**src/rtl/frame_sequencer.sv**
```systemverilog
// frame_sequencer: per-frame scheduler for IMU sample -> physics step -> LED refresh.
// A free-running frame timer produces a tick. Each tick taken while idle and enabled
// runs the three stages in order: each stage gets a one-cycle start pulse, then the
// sequencer waits for that stage's done pulse, bounded by a per-stage timeout.
//
// state | meaning
// IDLE  | waiting for an enabled frame tick
// IMU   | imu_start issued, waiting for imu_done
// PHYS  | phys_step issued, waiting for phys_done
// LED   | led_start issued, waiting for led_done
module frame_sequencer #(
  parameter int FRAME_CYCLES   = 500_000,
  parameter int TIMEOUT_CYCLES = 65_536,
  parameter int FCNT_W         = 16
) (
  input  logic              clk,
  input  logic              reset,
  input  logic              enable,
  input  logic              clear_err,
  output logic              imu_start,
  input  logic              imu_done,
  output logic              phys_step,
  input  logic              phys_done,
  output logic              led_start,
  input  logic              led_done,
  output logic [1:0]        stage,
  output logic              busy,
  output logic [FCNT_W-1:0] frame_count,
  output logic              overrun,
  output logic              timeout_err
);

  localparam int TMR_W = $clog2(FRAME_CYCLES);
  localparam int TO_W  = $clog2(TIMEOUT_CYCLES);
  // Both timers count down; terminal count is zero. A reset frame timer holds
  // FRAME_CYCLES-1, i.e. zero elapsed cycles into the frame.
  localparam logic [TMR_W-1:0] TMR_LOAD = TMR_W'(FRAME_CYCLES - 1);
  localparam logic [TO_W-1:0]  TO_LOAD  = TO_W'(TIMEOUT_CYCLES - 1);

  typedef enum logic [1:0] {
    S_IDLE = 2'd0,
    S_IMU  = 2'd1,
    S_PHYS = 2'd2,
    S_LED  = 2'd3
  } state_t;

  state_t             state_q, state_d;
  logic [TMR_W-1:0]   tmr_q, tmr_d;
  logic [TO_W-1:0]    to_q, to_d;
  logic [FCNT_W-1:0]  fcnt_q, fcnt_d;
  logic               imu_start_q, imu_start_d;
  logic               phys_step_q, phys_step_d;
  logic               led_start_q, led_start_d;
  logic               busy_q, busy_d;
  logic               overrun_q, overrun_d;
  logic               timeout_q, timeout_d;
  logic               tick;
  logic               start_cycle;
  logic               stage_done;
  logic               to_set;

  // Next-state: frame timer, stage sequencing, timeout counter and sticky flags.
  always_comb begin
    tick        = (tmr_q == '0);
    tmr_d       = tick ? TMR_LOAD : tmr_q - 1'b1;
    state_d     = state_q;
    to_d        = to_q;
    fcnt_d      = fcnt_q;
    imu_start_d = 1'b0;
    phys_step_d = 1'b0;
    led_start_d = 1'b0;
    to_set      = 1'b0;
    // The start pulse marks the first cycle of a stage; done is not sampled then.
    start_cycle = imu_start_q | phys_step_q | led_start_q;

    unique case (state_q)
      S_IMU:   stage_done = imu_done;
      S_PHYS:  stage_done = phys_done;
      S_LED:   stage_done = led_done;
      default: stage_done = 1'b0;
    endcase

    if (state_q == S_IDLE) begin
      if (tick && enable) begin
        state_d     = S_IMU;
        imu_start_d = 1'b1;
        to_d        = TO_LOAD;
      end
    end else if (!start_cycle && stage_done) begin
      to_d = TO_LOAD;
      unique case (state_q)
        S_IMU: begin
          state_d     = S_PHYS;
          phys_step_d = 1'b1;
        end
        S_PHYS: begin
          state_d     = S_LED;
          led_start_d = 1'b1;
        end
        default: begin
          state_d = S_IDLE;
          fcnt_d  = fcnt_q + 1'b1;
          to_d    = '0;
        end
      endcase
    end else if (to_q == '0) begin
      // Stage waited TIMEOUT_CYCLES without a done: abandon the frame.
      state_d = S_IDLE;
      to_set  = 1'b1;
    end else begin
      to_d = to_q - 1'b1;
    end

    // A tick while any stage is active (including the LED->IDLE cycle) is dropped.
    overrun_d = (tick && state_q != S_IDLE) || (overrun_q && !clear_err);
    timeout_d = to_set || (timeout_q && !clear_err);
    busy_d    = (state_d != S_IDLE);
  end

  // State and registered outputs; reset aborts any frame in progress.
  always_ff @(posedge clk or posedge reset) begin
    if (reset) begin
      state_q     <= S_IDLE;
      tmr_q       <= TMR_LOAD;
      to_q        <= '0;
      fcnt_q      <= '0;
      imu_start_q <= 1'b0;
      phys_step_q <= 1'b0;
      led_start_q <= 1'b0;
      busy_q      <= 1'b0;
      overrun_q   <= 1'b0;
      timeout_q   <= 1'b0;
    end else begin
      state_q     <= state_d;
      tmr_q       <= tmr_d;
      to_q        <= to_d;
      fcnt_q      <= fcnt_d;
      imu_start_q <= imu_start_d;
      phys_step_q <= phys_step_d;
      led_start_q <= led_start_d;
      busy_q      <= busy_d;
      overrun_q   <= overrun_d;
      timeout_q   <= timeout_d;
    end
  end

  assign stage       = state_q;
  assign busy        = busy_q;
  assign imu_start   = imu_start_q;
  assign phys_step   = phys_step_q;
  assign led_start   = led_start_q;
  assign frame_count = fcnt_q;
  assign overrun     = overrun_q;
  assign timeout_err = timeout_q;

endmodule
```
**config.mk**
```make
export PLATFORM = ihp-sg13g2
export DESIGN_NAME = frame_sequencer
export DESIGN_NICKNAME = d
export VERILOG_FILES = /design/src/rtl/frame_sequencer.sv
export SDC_FILE = /design/constraint.sdc
export NUM_CORES = 1
export LEC_CHECK = 0
export BUFFER_PORTS_ARGS = -buffer_cell sg13g2_buf_2
export CELL_PAD_IN_SITES_DETAIL_PLACEMENT = 0
export CELL_PAD_IN_SITES_GLOBAL_PLACEMENT = 1
export CORE_MARGIN = 20
export CORE_UTILIZATION = 52
export CTS_BUF_LIST = sg13g2_buf_8
export CTS_CLUSTER_DIAMETER = 30
export DETAILED_ROUTE_END_ITERATION = 8
export GPL_TIMING_DRIVEN = 1
export PLACE_DENSITY_LB_ADDON = 0.1
export SKIP_CTS_REPAIR_TIMING = 1
export SYNTH_ARGS = -nofsm -noshare
export SYNTH_HDL_FRONTEND = slang
export SYNTH_SLANG_ARGS = --single-unit
export TNS_END_PERCENT = 30
```
**constraint.sdc**
```tcl
create_clock -name clk -period 2.3 [get_ports clk]
set_input_delay 0 -clock clk [delete_from_list [all_inputs] [get_ports clk]]
set_output_delay 0 -clock clk [all_outputs]
set_load 0.01 [all_outputs]
```
Yosys cells after proc, flatten, opt, wreduce, memory -nomap -nowiden
Cells that the tools add are included.
{ "totals": {"register_bits": 59, "latchBits": 0, "n_memories": 0, "in_bits": 7, "ramBits": 0, "mem_bits_ro": 0} }
{ "classes": {"n_reduce_logical": 17, "n_div": 0, "multipliers": 0, "n_lt_le_gt_ge": 0, "bitwise_logic": 4, "add_sub_neg": 3, "eq_ne": 5, "shifts": 0, "muxes": 23} }
{ "ops": {"columns": ["cell", "count"], "rows": [
  ["2-to-1 mux 16 bit", 5],
  ["zero test 19 bit", 1],
  ["2-to-1 mux 19 bit", 1],
  ["subtractor 19 x 1 -> 19 bit, second input constant", 1],
  ["adder 16 x 1 -> 16 bit, second input constant", 1],
  ["zero test 16 bit", 1],
  ["subtractor 16 x 1 -> 16 bit, second input constant", 1],
  ["2-to-1 mux 1 bit", 11],
  ["2-to-1 mux 2 bit", 4],
  ["logical AND 1 bit", 5],
  ["equality test 2 bit, second input constant", 2],
  ["one-hot mux 2 bit (2 select lines)", 1],
  ["nonzero test 2 bit", 2],
  ["inequality test 3 bit, second input constant", 1],
  ["one-hot mux 1 bit (3 select lines)", 1],
  ["AND reduction 3 bit", 1],
  ["equality test 2 x 1 -> 1 bit, second input constant", 1],
  ["zero test 1 bit", 2],
  ["zero test 2 bit", 1],
  ["logical OR 1 bit", 2],
  ["inequality test 2 x 1 -> 1 bit, second input constant", 1],
  ["NOT 1 bit", 2],
  ["OR 1 bit", 2],
  ["AND reduction 2 bit", 1],
  ["OR reduction 2 bit", 1]
]} }

Logic depth before layout (Yosys ltp)
Gate-level depths: netlist of the first run.
{ "logic_depth": {"ltp_word": 7, "mapped_depth": 8, "depth_no_buf": 6} }

Worst setup path after synthesis of the first run
OpenSTA, ideal clock, no wires.
{ "synth_path": {"path_kind": "flip-flop to flip-flop", "start": "register state_q[1], in the netlist stage[1]", "end": "register fcnt_q[15], in the netlist frame_count[15]", "arrival_ns": 1.234, "setup_time_ns": 0.123, "setup_slack_ns": 0.943, "path_stages_with_launch": 8, "path_cell_list": "dfrbpq_1 > buf_4 > nand4_1 > nor4_2 > nand4_1 > nor3_2 > nand3_1 > xnor2_1"} }
{ "synth_via": {"elab_chain_cells": 4, "word_cells_on_any_way": 10, "cone_classes": "3 x eq/ne; 1 x mux; 2 x bitwise; 4 x reduce/logical"} }
{ "synth_lines": {"columns": ["element", "line", "rtl"], "rows": [
  ["start: declaration", "47", "state_t state_q, state_d;"],
  ["start signal: assignment", "134", "state_q <= state_d;"],
  ["equality test 2 bit (tied with other cells)", "76", "unique case (state_q)"],
  ["one-hot mux 1 bit (3 select lines) or OR reduction 2 bit (tied branches)", null, null],
  ["logical AND 1 bit or NOT 1 bit (tied branches)", null, null],
  ["AND reduction 3 bit (no line) (*)", null, null],
  ["end signal: assignment", "137", "fcnt_q <= fcnt_d;"],
  ["end: declaration", "50", "logic [FCNT_W-1:0] fcnt_q, fcnt_d;"]
]} }
Every way passes the cells marked *; elsewhere a longest branch is shown, timed or not.
A chain may end at the register's enable or synchronous reset.

Worst setup path after layout of the first run
{ "layout_path": {"start": "register tmr_q[0]", "end": "register to_q[7]"} }
{ "layout_via": {"elab_chain_cells": 4} }
{ "layout_lines": {"columns": ["element", "line", "rtl"], "rows": [
  ["start: declaration", "48", "logic [TMR_W-1:0] tmr_q, tmr_d;"],
  ["start signal: assignment", "135", "tmr_q <= tmr_d;"],
  ["zero test 19 bit", "64", "tick = (tmr_q == '0);"],
  ["logical AND 1 bit", "84", "if (tick && enable) begin"],
  ["inequality test 2 x 1 -> 1 bit (no line)", null, null],
  ["AND reduction 2 bit (no line)", null, null],
  ["end signal: assignment", "136", "to_q <= to_d;"],
  ["end: declaration", "49", "logic [TO_W-1:0] to_q, to_d;"]
]} }
Every way passes these cells.

==> results.sh, run 1 <==
export IMPL_status="finished with violations"
export IMPL_violations="max-fanout violations"
export IMPL_diodes=0
export IMPL_cts_root_buf="buf_8"
export IMPL_areaGrowthSynthToFinish_pct=15.6
export IMPL_setup_violations=0
export IMPL_numPortBuffers=30
export IMPL_switching_power_w=0.000325
export IMPL_fin_setup_tns_ps=0
export IMPL_insertion_delay_ps=230
export IMPL_drive_gt1_frac=0.142
export IMPL_pin_count=31
export IMPL_dr_pass1_iters=4
export IMPL_rsz0062_at_grt="false"
export IMPL_syn_area_per_cell_sq_um=17.5
export IMPL_synth_distinct_cells=29
export IMPL_syn_nets=300
export IMPL_synthTopCellsByCount="59 x dfrbpq_1, 26 x nand2_1, 24 x inv_1, 24 x o21ai_1, 22 x nor2_1"
export IMPL_crit_path_end_kind="register"
export IMPL_yosys_top_cells_area="dfrbpq_1 56%, xnor2_1 5.7%, o21ai_1 4.2%"
export IMPL_gp_congestion=0.501
export IMPL_drtAntennaViolNets=0
export IMPL_hold_path_class="input port to register"
export IMPL_layout_cells_non_filler=358
export IMPL_p_clk_frac=0.378
export IMPL_worst_setup_path_start_kind="register"
export IMPL_yosysTopAreaCell="dfrbpq_1"
export IMPL_netlist_area_leader_share=0.563
export IMPL_drt_vias_per_instance=6.26
export IMPL_finalCriticalPeriod_ps=1770
export IMPL_ys_ff_latch=59
export IMPL_fin_worst_skew_ps=4.51
export IMPL_whs_ps=36.3
export IMPL_fillCellCount=457
export IMPL_p_int_w=0.00191
export IMPL_drt_initial_drc_count=84
export IMPL_slew_violations=0
export IMPL_dieArea_sq_um=19400
export IMPL_nNetsFinal=362
export IMPL_clock_path_buffers=2
export IMPL_drv_fanout=1
export IMPL_core_sq_um=9340
export IMPL_multi_input_area_sq_um=2040
export IMPL_comb_power_share=0.013
export IMPL_grt_usage=0.0634
export IMPL_max_slew_margin=0.855
export IMPL_antenna_found_initial=0
export IMPL_dp_final_hpwl_um=6200
export IMPL_yosysMostFrequentCell="dfrbpq_1"
export IMPL_hold_viol=0
export IMPL_start_util=0.550
export IMPL_swShare=0.145
export IMPL_dpl_cell_count=334
export IMPL_grt_pass1_vias=2375
export IMPL_postSynthCellCount=293
export IMPL_cts_tree="built"
export IMPL_power_frac_seq=0.609
export IMPL_syn_area_sq_um=5140
export IMPL_ir_worst_vdd_uv=4800
export IMPL_worstSetupPathType="register to register"
export IMPL_arrival_ps=1870
export IMPL_die_x_um=139
export IMPL_overflow=0
export IMPL_p_per_area_nw_per_um2=376
export IMPL_tap_cells=0
export IMPL_numCtsBuffers=17
export IMPL_finalCritPeriodShare=0.768
export IMPL_max_cap_violations=0
export IMPL_vias=2242
export IMPL_drt_total_wl_um=8440
export IMPL_drcViolationCount=0
export IMPL_ys_flop_type="dfrbpq_1"
export IMPL_clk_pin_slew_ps=30
export IMPL_p_leak_nw=251
export IMPL_worst_pin_slew_ps=364
export IMPL_grt_max_degree=17
export IMPL_post_drt_wl_per_cell_um=23.6
export IMPL_critPathRequiredTime_ps=2400
export IMPL_ys_warn_count=1
export IMPL_numClockSinks=59
export IMPL_regArea_sq_um=2890
export IMPL_ys_seq_area_frac=0.563
export IMPL_die_h_um=139
export IMPL_cp_max_fo=7
export IMPL_htree_levels=4
export IMPL_grt_first_pass_wirelength_um=13800
export IMPL_rows=25
export IMPL_fmax_mhz=566
==> cell type report <==
type	count	share of cell area
sequential	59	0.487
multi-input combinational	201	0.343
timing repair buffer	52	0.0761
clock buffer	17	0.0675
inverter	24	0.0220
clock inverter	5	0.00458
==> power groups by stage <==
stage          combinational (W)  clock (W)  sequential (W)
2_1_floorplan          0.0000156          0         0.00137
3_3_place_gp           0.0000277          0         0.00137
3_5_place_dp           0.0000281          0         0.00137
4_1_cts                0.0000283   0.000859         0.00136
5_1_grt                0.0000334   0.000901         0.00136
6_report               0.0000299   0.000844         0.00136
==> cell families (layout without fill, tap and decap cells) <==
| group | Yosys count | in the layout | synth area share |
|---|---|---|---|
| mux | 1 | 1 | 0.00353 |
| flops | 59 | 59 | 0.563 |
| compound gates | 56 | 56 | 0.106 |
| buf+inv | 33 | 98 | 0.0410 |
| simple gates | 113 | 113 | 0.199 |
| xor+xnor | 31 | 31 | 0.0876 |
==> critical path, cell delays in order, from the launching register on <==
cell,delay [ps]
dfrbpq_1,220
and4_1,210
nand4_1,350
or2_1,240
a22oi_1,260
buf_1,210
a21oi_1,100
a21oi_1,70
==> per-layer routing <==
metal	wire length, um	track usage	vias up
Metal4	247	0.000719	0
Metal1	-	-	1180
Metal3	4000	0.109	37
Metal5	0	0	-
Metal2	4190	0.148	1025
==> metrics by stage <==
step / total power [W] / worst slack (ps) / utilization / cell area, sq um
2_1_floorplan: 0.00139 / 943 / - / 5140
3_3_place_gp: 0.00140 / 635 / 0.586 / 5480
3_5_place_dp: 0.00140 / 533 / 0.586 / 5480
4_1_cts: 0.00225 / 524 / 0.632 / 5900
5_1_grt: 0.00230 / 335 / 0.635 / 5940
6_report: 0.00223 / 532 / 0.635 / 5940
==> state kept, by name, summed over array words and instances, names as in the netlist <==
register / flops
timeout_err: 1
frame_count: 16
busy: 1
to_q: 16
overrun: 1
led_start: 1
tmr_q: 19
imu_start: 1
stage: 2
phys_step: 1
==> cell usage in the layout, fill, tap and decap left out, types with 7 or more instances in the layout <==
master     n
dfrbpq_1  59
inv_1     29
nand2_1   26
buf_2     31
buf_1     19
a21oi_1   18
buf_8     17
nand4_1    8
xnor2_1   20
o21ai_1   24
a22oi_1    8
xor2_1    11
nor3_1    12
nor4_1     7
nor2_1    22
nand3_1   13
==> final timing paths <==
path                            from               to  slack, ps  cells after the start
min                         led_done   frame_count[3]         40                      4
min in group asynchronous      reset  frame_count[11]        110                      2
max in group asynchronous      reset         tmr_q[1]       1540                      5
max                         tmr_q[0]          to_q[7]        530                      7
max reg2reg                 tmr_q[0]          to_q[7]        530                      7
min reg2reg                tmr_q[18]        tmr_q[18]        280                      1
Power figures use the tool's default switching activity.
==> inputs of run 2 (changes only) <==
--- a/config.mk
+++ b/config.mk
@@ -9,7 +9,7 @@
 export CELL_PAD_IN_SITES_DETAIL_PLACEMENT = 0
 export CELL_PAD_IN_SITES_GLOBAL_PLACEMENT = 1
 export CORE_MARGIN = 20
-export CORE_UTILIZATION = 52
+export CORE_UTILIZATION = 48
 export CTS_BUF_LIST = sg13g2_buf_8
 export CTS_CLUSTER_DIAMETER = 30
 export DETAILED_ROUTE_END_ITERATION = 8
==> constraint.sdc (replaced) <==
create_clock -name clk -period 1.75 [get_ports clk]
set_input_delay 0 -clock clk [delete_from_list [all_inputs] [get_ports clk]]
set_output_delay 0 -clock clk [all_outputs]
set_load 0.01 [all_outputs]
==> results.sh, run 2 (same netlist as run 1, synthesis figures left out) <==
export IMPL_vias=2224
export IMPL_numCtsBuffers=17
export IMPL_gp_congestion=0.469
export IMPL_rsz0062_at_grt="false"
export IMPL_critPathRequiredTime_ps=1830
export IMPL_hold_path_class="input port to register"
export IMPL_numClockSinks=59
export IMPL_grt_usage=0.0593
export IMPL_finalCritPeriodShare=0.859
export IMPL_comb_power_share=0.013
export IMPL_violations="max-fanout violations"
export IMPL_clock_path_buffers=2
export IMPL_finalCriticalPeriod_ps=1500
export IMPL_drcViolationCount=0
export IMPL_post_drt_wl_per_cell_um=23.0
export IMPL_dr_wl_metal3_um=3950
export IMPL_largest_register="tmr_q"
export IMPL_tap_cells=0
export IMPL_fmax_mhz=666
export IMPL_dieArea_sq_um=20600
export IMPL_clk_pin_slew_ps=30
export IMPL_core_sq_um=10100
export IMPL_numPortBuffers=30
export IMPL_worst_pin_slew_ps=383
export IMPL_die_h_um=143
export IMPL_overflow=0
export IMPL_drv_fanout=1
export IMPL_rows=26
export IMPL_final_common_cell="dfrbpq_1"
export IMPL_grt_max_degree=17
export IMPL_hold_viol=0
export IMPL_crit_path_end_kind="register"
export IMPL_p_clk_frac=0.377
export IMPL_die_x_um=143
export IMPL_drt_vias_per_instance=6.09
export IMPL_worst_setup_path_start_kind="register"
export IMPL_max_slew_margin=0.847
export IMPL_start_util=0.506
export IMPL_pin_count=31
export IMPL_drive_gt1_frac=0.142
export IMPL_cts_tree="built"
export IMPL_slew_violations=0
export IMPL_dr_pass1_iters=4
export IMPL_mostFrequentLayoutCells="59 x dfrbpq_1, 32 x buf_2, 29 x inv_1"
export IMPL_dp_final_hpwl_um=6240
export IMPL_setup_violations=0
export IMPL_arrival_ps=1590
export IMPL_cts_root_buf="buf_8"
export IMPL_route_metal4_wl_um=176
export IMPL_swShare=0.143
export IMPL_drtAntennaViolNets=0
export IMPL_grt_first_pass_wirelength_um=13500
export IMPL_drt_total_wl_um=8410
export IMPL_fin_setup_tns_ps=0
export IMPL_max_cap_violations=0
export IMPL_cp_max_fo=6
export IMPL_status="finished with violations"
export IMPL_insertion_delay_ps=220
export IMPL_nNetsFinal=369
export IMPL_power_frac_seq=0.610
export IMPL_grt_pass1_vias=2302
export IMPL_p_leak_nw=293
export IMPL_fin_util=0.591
export IMPL_p_int_w=0.00251
export IMPL_antenna_found_initial=0
export IMPL_p_per_area_nw_per_um2=489
export IMPL_worstSetupPathType="register to register"
export IMPL_drt_initial_drc_count=100
export IMPL_areaGrowthSynthToFinish_pct=16.6
export IMPL_htree_levels=4
export IMPL_diodes=0
export IMPL_largest_reg_flops=19
export IMPL_ir_worst_vdd_uv=5260
export IMPL_wl_metal2_um=4260
export IMPL_switching_power_w=0.000420
export IMPL_fin_worst_skew_ps=4.01
-- run 2: worst max-delay path, cell delays in order (launching register included) --
cell	delay (ps)
dfrbpq_1	230
and4_1	230
nand4_1	160
buf_1	160
o21ai_1	250
nand2_1	190
o21ai_1	140
-- run 2: path summary, 6_finish.rpt --
check | from | to | slack, ps | cells after the start
min in group asynchronous | reset | frame_count[5] | 80 | 2
setup reg to reg | tmr_q[0] | to_q[12] | 250 | 6
hold reg to reg | frame_count[15] | frame_count[15] | 280 | 1
max in group asynchronous | reset | tmr_q[2] | 1190 | 4
setup / recovery | tmr_q[0] | to_q[12] | 250 | 6
hold / removal | led_done | frame_count[3] | 50 | 4
-- run 2: metal layers --
metal | global-route usage | vias to the layer above | part of all wire
Metal3 | 0.101 | 35 | 0.47
Metal2 | 0.141 | 999 | 0.51
Metal5 | 0 | - | 0.0025
Metal4 | 0 | 3 | 0.021
Metal1 | - | 1187 | -
-- run 2: layout make-up --
class                      instances  area [sq um]
fill                             551          4150
sequential                        59          2890
multi-input combinational        201          2040
timing repair buffer              59           504
clock buffer                      17           401
inverter                          24           131
clock inverter                     5          27.2
-- run 2: power by group through the flow --
stage	Clock (W)	Combinational, W	Sequential [W]
2_1_floorplan	0	0.0000205	0.00180
3_3_place_gp	0	0.0000357	0.00180
3_5_place_dp	0	0.0000361	0.00180
4_1_cts	0.00112	0.0000364	0.00179
5_1_grt	0.00118	0.0000430	0.00179
6_report	0.00110	0.0000381	0.00179
-- run 2: through the flow --
| step | hold WS, ps | area, sq um | power (W) | setup slack (ps) | std cells |
|---|---|---|---|---|---|
| after floorplan | 81.0 | 5140 | 0.00182 | 393 | 293 |
| after global placement | 169 | 5510 | 0.00184 | 213 | 339 |
| after detailed placement | 175 | 5510 | 0.00184 | 163 | 339 |
| after CTS | -60.4 | 5940 | 0.00295 | 155 | 361 |
| after global routing | 50.0 | 5990 | 0.00301 | 79.3 | 365 |
| final | 46.8 | 5990 | 0.00293 | 247 | 365 |
==> inputs of run 3 (changes only) <==
--- a/config.mk
+++ b/config.mk
@@ -5,14 +5,15 @@
 export SDC_FILE = /design/constraint.sdc
 export NUM_CORES = 1
 export LEC_CHECK = 0
-export BUFFER_PORTS_ARGS = -buffer_cell sg13g2_buf_2
+export ABC_AREA = 1
 export CELL_PAD_IN_SITES_DETAIL_PLACEMENT = 0
 export CELL_PAD_IN_SITES_GLOBAL_PLACEMENT = 1
 export CORE_MARGIN = 20
-export CORE_UTILIZATION = 48
+export CORE_UTILIZATION = 51
 export CTS_BUF_LIST = sg13g2_buf_8
 export CTS_CLUSTER_DIAMETER = 30
 export DETAILED_ROUTE_END_ITERATION = 8
+export DONT_BUFFER_PORTS = 1
 export GPL_TIMING_DRIVEN = 1
 export PLACE_DENSITY_LB_ADDON = 0.1
 export SKIP_CTS_REPAIR_TIMING = 1
==> results.sh, run 3 <==
export IMPL_status="finished with violations"
export IMPL_violations="max-fanout violations"
export IMPL_layout_cells_non_filler=345
export IMPL_mostFrequentLayoutCells="57 x dfrbpq_1, 46 x nand2_1, 45 x inv_1"
export IMPL_crit_chain="nand3_1 > nor2b_2 > nand2_2 > nor2_2 > nand2b_1 > nor2_2 > nand2_2 > nor2b_2 > nand2_2 > nor3_2 > nand3_1 > nand2_2 > nand2_2 > buf_8 > a22oi_1"
export IMPL_ys_ff_latch=59
export IMPL_ir_worst_vdd_uv=5760
export IMPL_gp_congestion=0.492
export IMPL_postSynthCellCount=288
export IMPL_ys_warn_count=1
export IMPL_arrival_ps=1730
export IMPL_clock_path_buffers=2
export IMPL_max_cap_violations=0
export IMPL_dp_final_hpwl_um=5320
export IMPL_r2r_setup_slack_ps=110
export IMPL_tap_cells=0
export IMPL_path_common_cell="nand2_2"
export IMPL_yosysMostFrequentCell="dfrbpq_1"
export IMPL_worst_setup_path_start_kind="register"
export IMPL_overflow=0
export IMPL_worst_pin_slew_ps=226
export IMPL_fmax_mhz=609
export IMPL_drt_initial_drc_count=73
export IMPL_total_power_w=0.00291
export IMPL_finalCritPeriodShare=0.938
export IMPL_drcViolationCount=0
export IMPL_syn_area_per_cell_sq_um=17.2
export IMPL_dieArea_sq_um=19200
export IMPL_grt_usage=0.0556
export IMPL_ys_seq_area_frac=0.582
export IMPL_syn_area_sq_um=4970
export IMPL_final_common_cell="dfrbpq_1"
export IMPL_drtAntennaViolNets=0
export IMPL_max_slew_margin=0.910
export IMPL_cts_root_buf="buf_8"
export IMPL_areaGrowthSynthToFinish_pct=14.7
export IMPL_vias=1960
export IMPL_hold_path_class="input port to async pin"
export IMPL_grt_pass1_vias=2049
export IMPL_drt_total_wl_um=7270
export IMPL_crit_family="simple AND/OR/NAND/NOR gates"
export IMPL_synthTopCellsByCount="59 x dfrbpq_1, 48 x nand2_1, 40 x inv_1"
export IMPL_r2r_end="to_q[10]"
export IMPL_yosys_top_cells_area="dfrbpq_1 58%, nand2_1 7.0%, xnor2_1 5.6%"
export IMPL_hold_viol=0
export IMPL_dpl_cell_count=312
export IMPL_slew_violations=0
export IMPL_rsz0062_at_grt="true"
export IMPL_critPathBufInv=1
export IMPL_reg2reg_depth=15
export IMPL_cp_slowest_cell="dfrbpq_2"
export IMPL_wl_metal2_um=4030
export IMPL_numClockSinks=59
export IMPL_fillCellCount=492
export IMPL_yosysTopAreaCell="dfrbpq_1"
export IMPL_dr_wl_metal3_um=3120
export IMPL_insertion_delay_ps=220
export IMPL_setup_violations=0
export IMPL_grt_first_pass_wirelength_um=12000
export IMPL_r2r_start="tmr_q[0]"
export IMPL_synth_distinct_cells=25
export IMPL_cts_tree="built"
export IMPL_slowest_delay_ps=190
export IMPL_numCtsBuffers=17
export IMPL_core_sq_um=9300
export IMPL_die_x_um=139
export IMPL_drv_fanout=1
export IMPL_clk_pin_slew_ps=30
export IMPL_syn_nets=295
export IMPL_start_util=0.534
export IMPL_post_drt_wl_per_cell_um=21.1
export IMPL_fin_worst_skew_ps=5.06
export IMPL_finalCriticalPeriod_ps=1640
export IMPL_drt_vias_per_instance=5.68
export IMPL_die_h_um=139
export IMPL_ys_flop_type="dfrbpq_1"
export IMPL_diodes=0
export IMPL_grt_max_degree=17
export IMPL_worstSetupPathType="register to register"
export IMPL_numPortBuffers=0
export IMPL_netlist_area_leader_share=0.582
export IMPL_drive_gt1_frac=0.110
export IMPL_p_leak_nw=257
export IMPL_nNetsFinal=349
export IMPL_antenna_found_initial=0
export IMPL_critPathRequiredTime_ps=1840
export IMPL_pin_count=31
export IMPL_htree_levels=4
export IMPL_route_metal4_wl_um=86
export IMPL_top_layer="Metal5"
export IMPL_rows=25
export IMPL_dr_pass1_iters=4
export IMPL_p_per_area_nw_per_um2=511
export IMPL_largest_reg_flops=19
export IMPL_crit_path_end_kind="register"
export IMPL_largest_register="tmr_q"
export IMPL_cp_max_fo=8
run 3: metal layers:
| metal | up-vias | global-route usage |
|---|---|---|
| Metal5 | - | 0 |
| Metal4 | 3 | 0 |
| Metal3 | 11 | 0.0917 |
| Metal2 | 857 | 0.136 |
| Metal1 | 1089 | - |
run 3: cell type report:
cell class                 instances  area [sq um]  area share
clock inverter                     5          27.2     0.00478
inverter                          40           218      0.0382
sequential                        59          2890       0.508
timing repair buffer              39           327      0.0573
clock buffer                      17           401      0.0704
multi-input combinational        185          1830       0.321
run 3: power by group:
group / internal (W) / switching, W / total, W
Combinational: 0.00000586 / 0.0000186 / 0.0000245
Sequential: 0.00180 / 0.000000000000000000112 / 0.00180
Clock: 0.000712 / 0.000379 / 0.00109
run 3: worst max path at each step:
stage | from | endpoint | slack [ps] | cells after the start
3_3_place_gp | tmr_q[0] | to_q[13] | 70 | 15
4_1_cts | tmr_q[0] | to_q[5] | -20 | 15
3_5_place_dp | tmr_q[0] | to_q[5] | -10 | 15
2_1_floorplan | to_q[0] | to_q[0] | 50 | 11
5_1_grt | tmr_q[0] | to_q[7] | -70 | 15
6_report | tmr_q[0] | to_q[10] | 110 | 15
run 3: cell families after synthesis:
| kind of cell | Yosys count | share of synthesized area |
|---|---|---|
| AND/OR/NAND/NOR | 121 | 0.213 |
| XOR/XNOR | 27 | 0.0789 |
| buffers and inverters | 44 | 0.0530 |
| AO/OA/AOI/OAI | 37 | 0.0730 |
| flip-flops | 59 | 0.582 |
run 3: metrics by stage:
| stage | utilization | worst slack, ps | area (sq um) | hold WS [ps] | TNS (ps) |
|---|---|---|---|---|---|
| 6_report | 0.613 | 108 | 5700 | 72.4 | 0 |
| 5_1_grt | 0.613 | -69.3 | 5700 | 82.0 | -832 |
| 4_1_cts | 0.597 | -23.4 | 5560 | -154 | -99.0 |
| 3_5_place_dp | 0.551 | -13.0 | 5130 | 95.9 | -32.0 |
| 3_3_place_gp | 0.551 | 72.1 | 5130 | 84.0 | 0 |
| 2_1_floorplan | - | 54.5 | 4970 | 81.0 | 0 |
run 3: worst register-to-register path, stage delays in order (launching register included):
cell and delay [ps]:
dfrbpq_2 190, nand3_1 130, nor2b_2 80, nand2_2 60, nor2_2 70, nand2b_1 80
nor2_2 80, nand2_2 60, nor2b_2 70, nand2_2 70, nor3_2 140, nand3_1 150
nand2_2 50, nand2_2 90, buf_8 110, a22oi_1 80
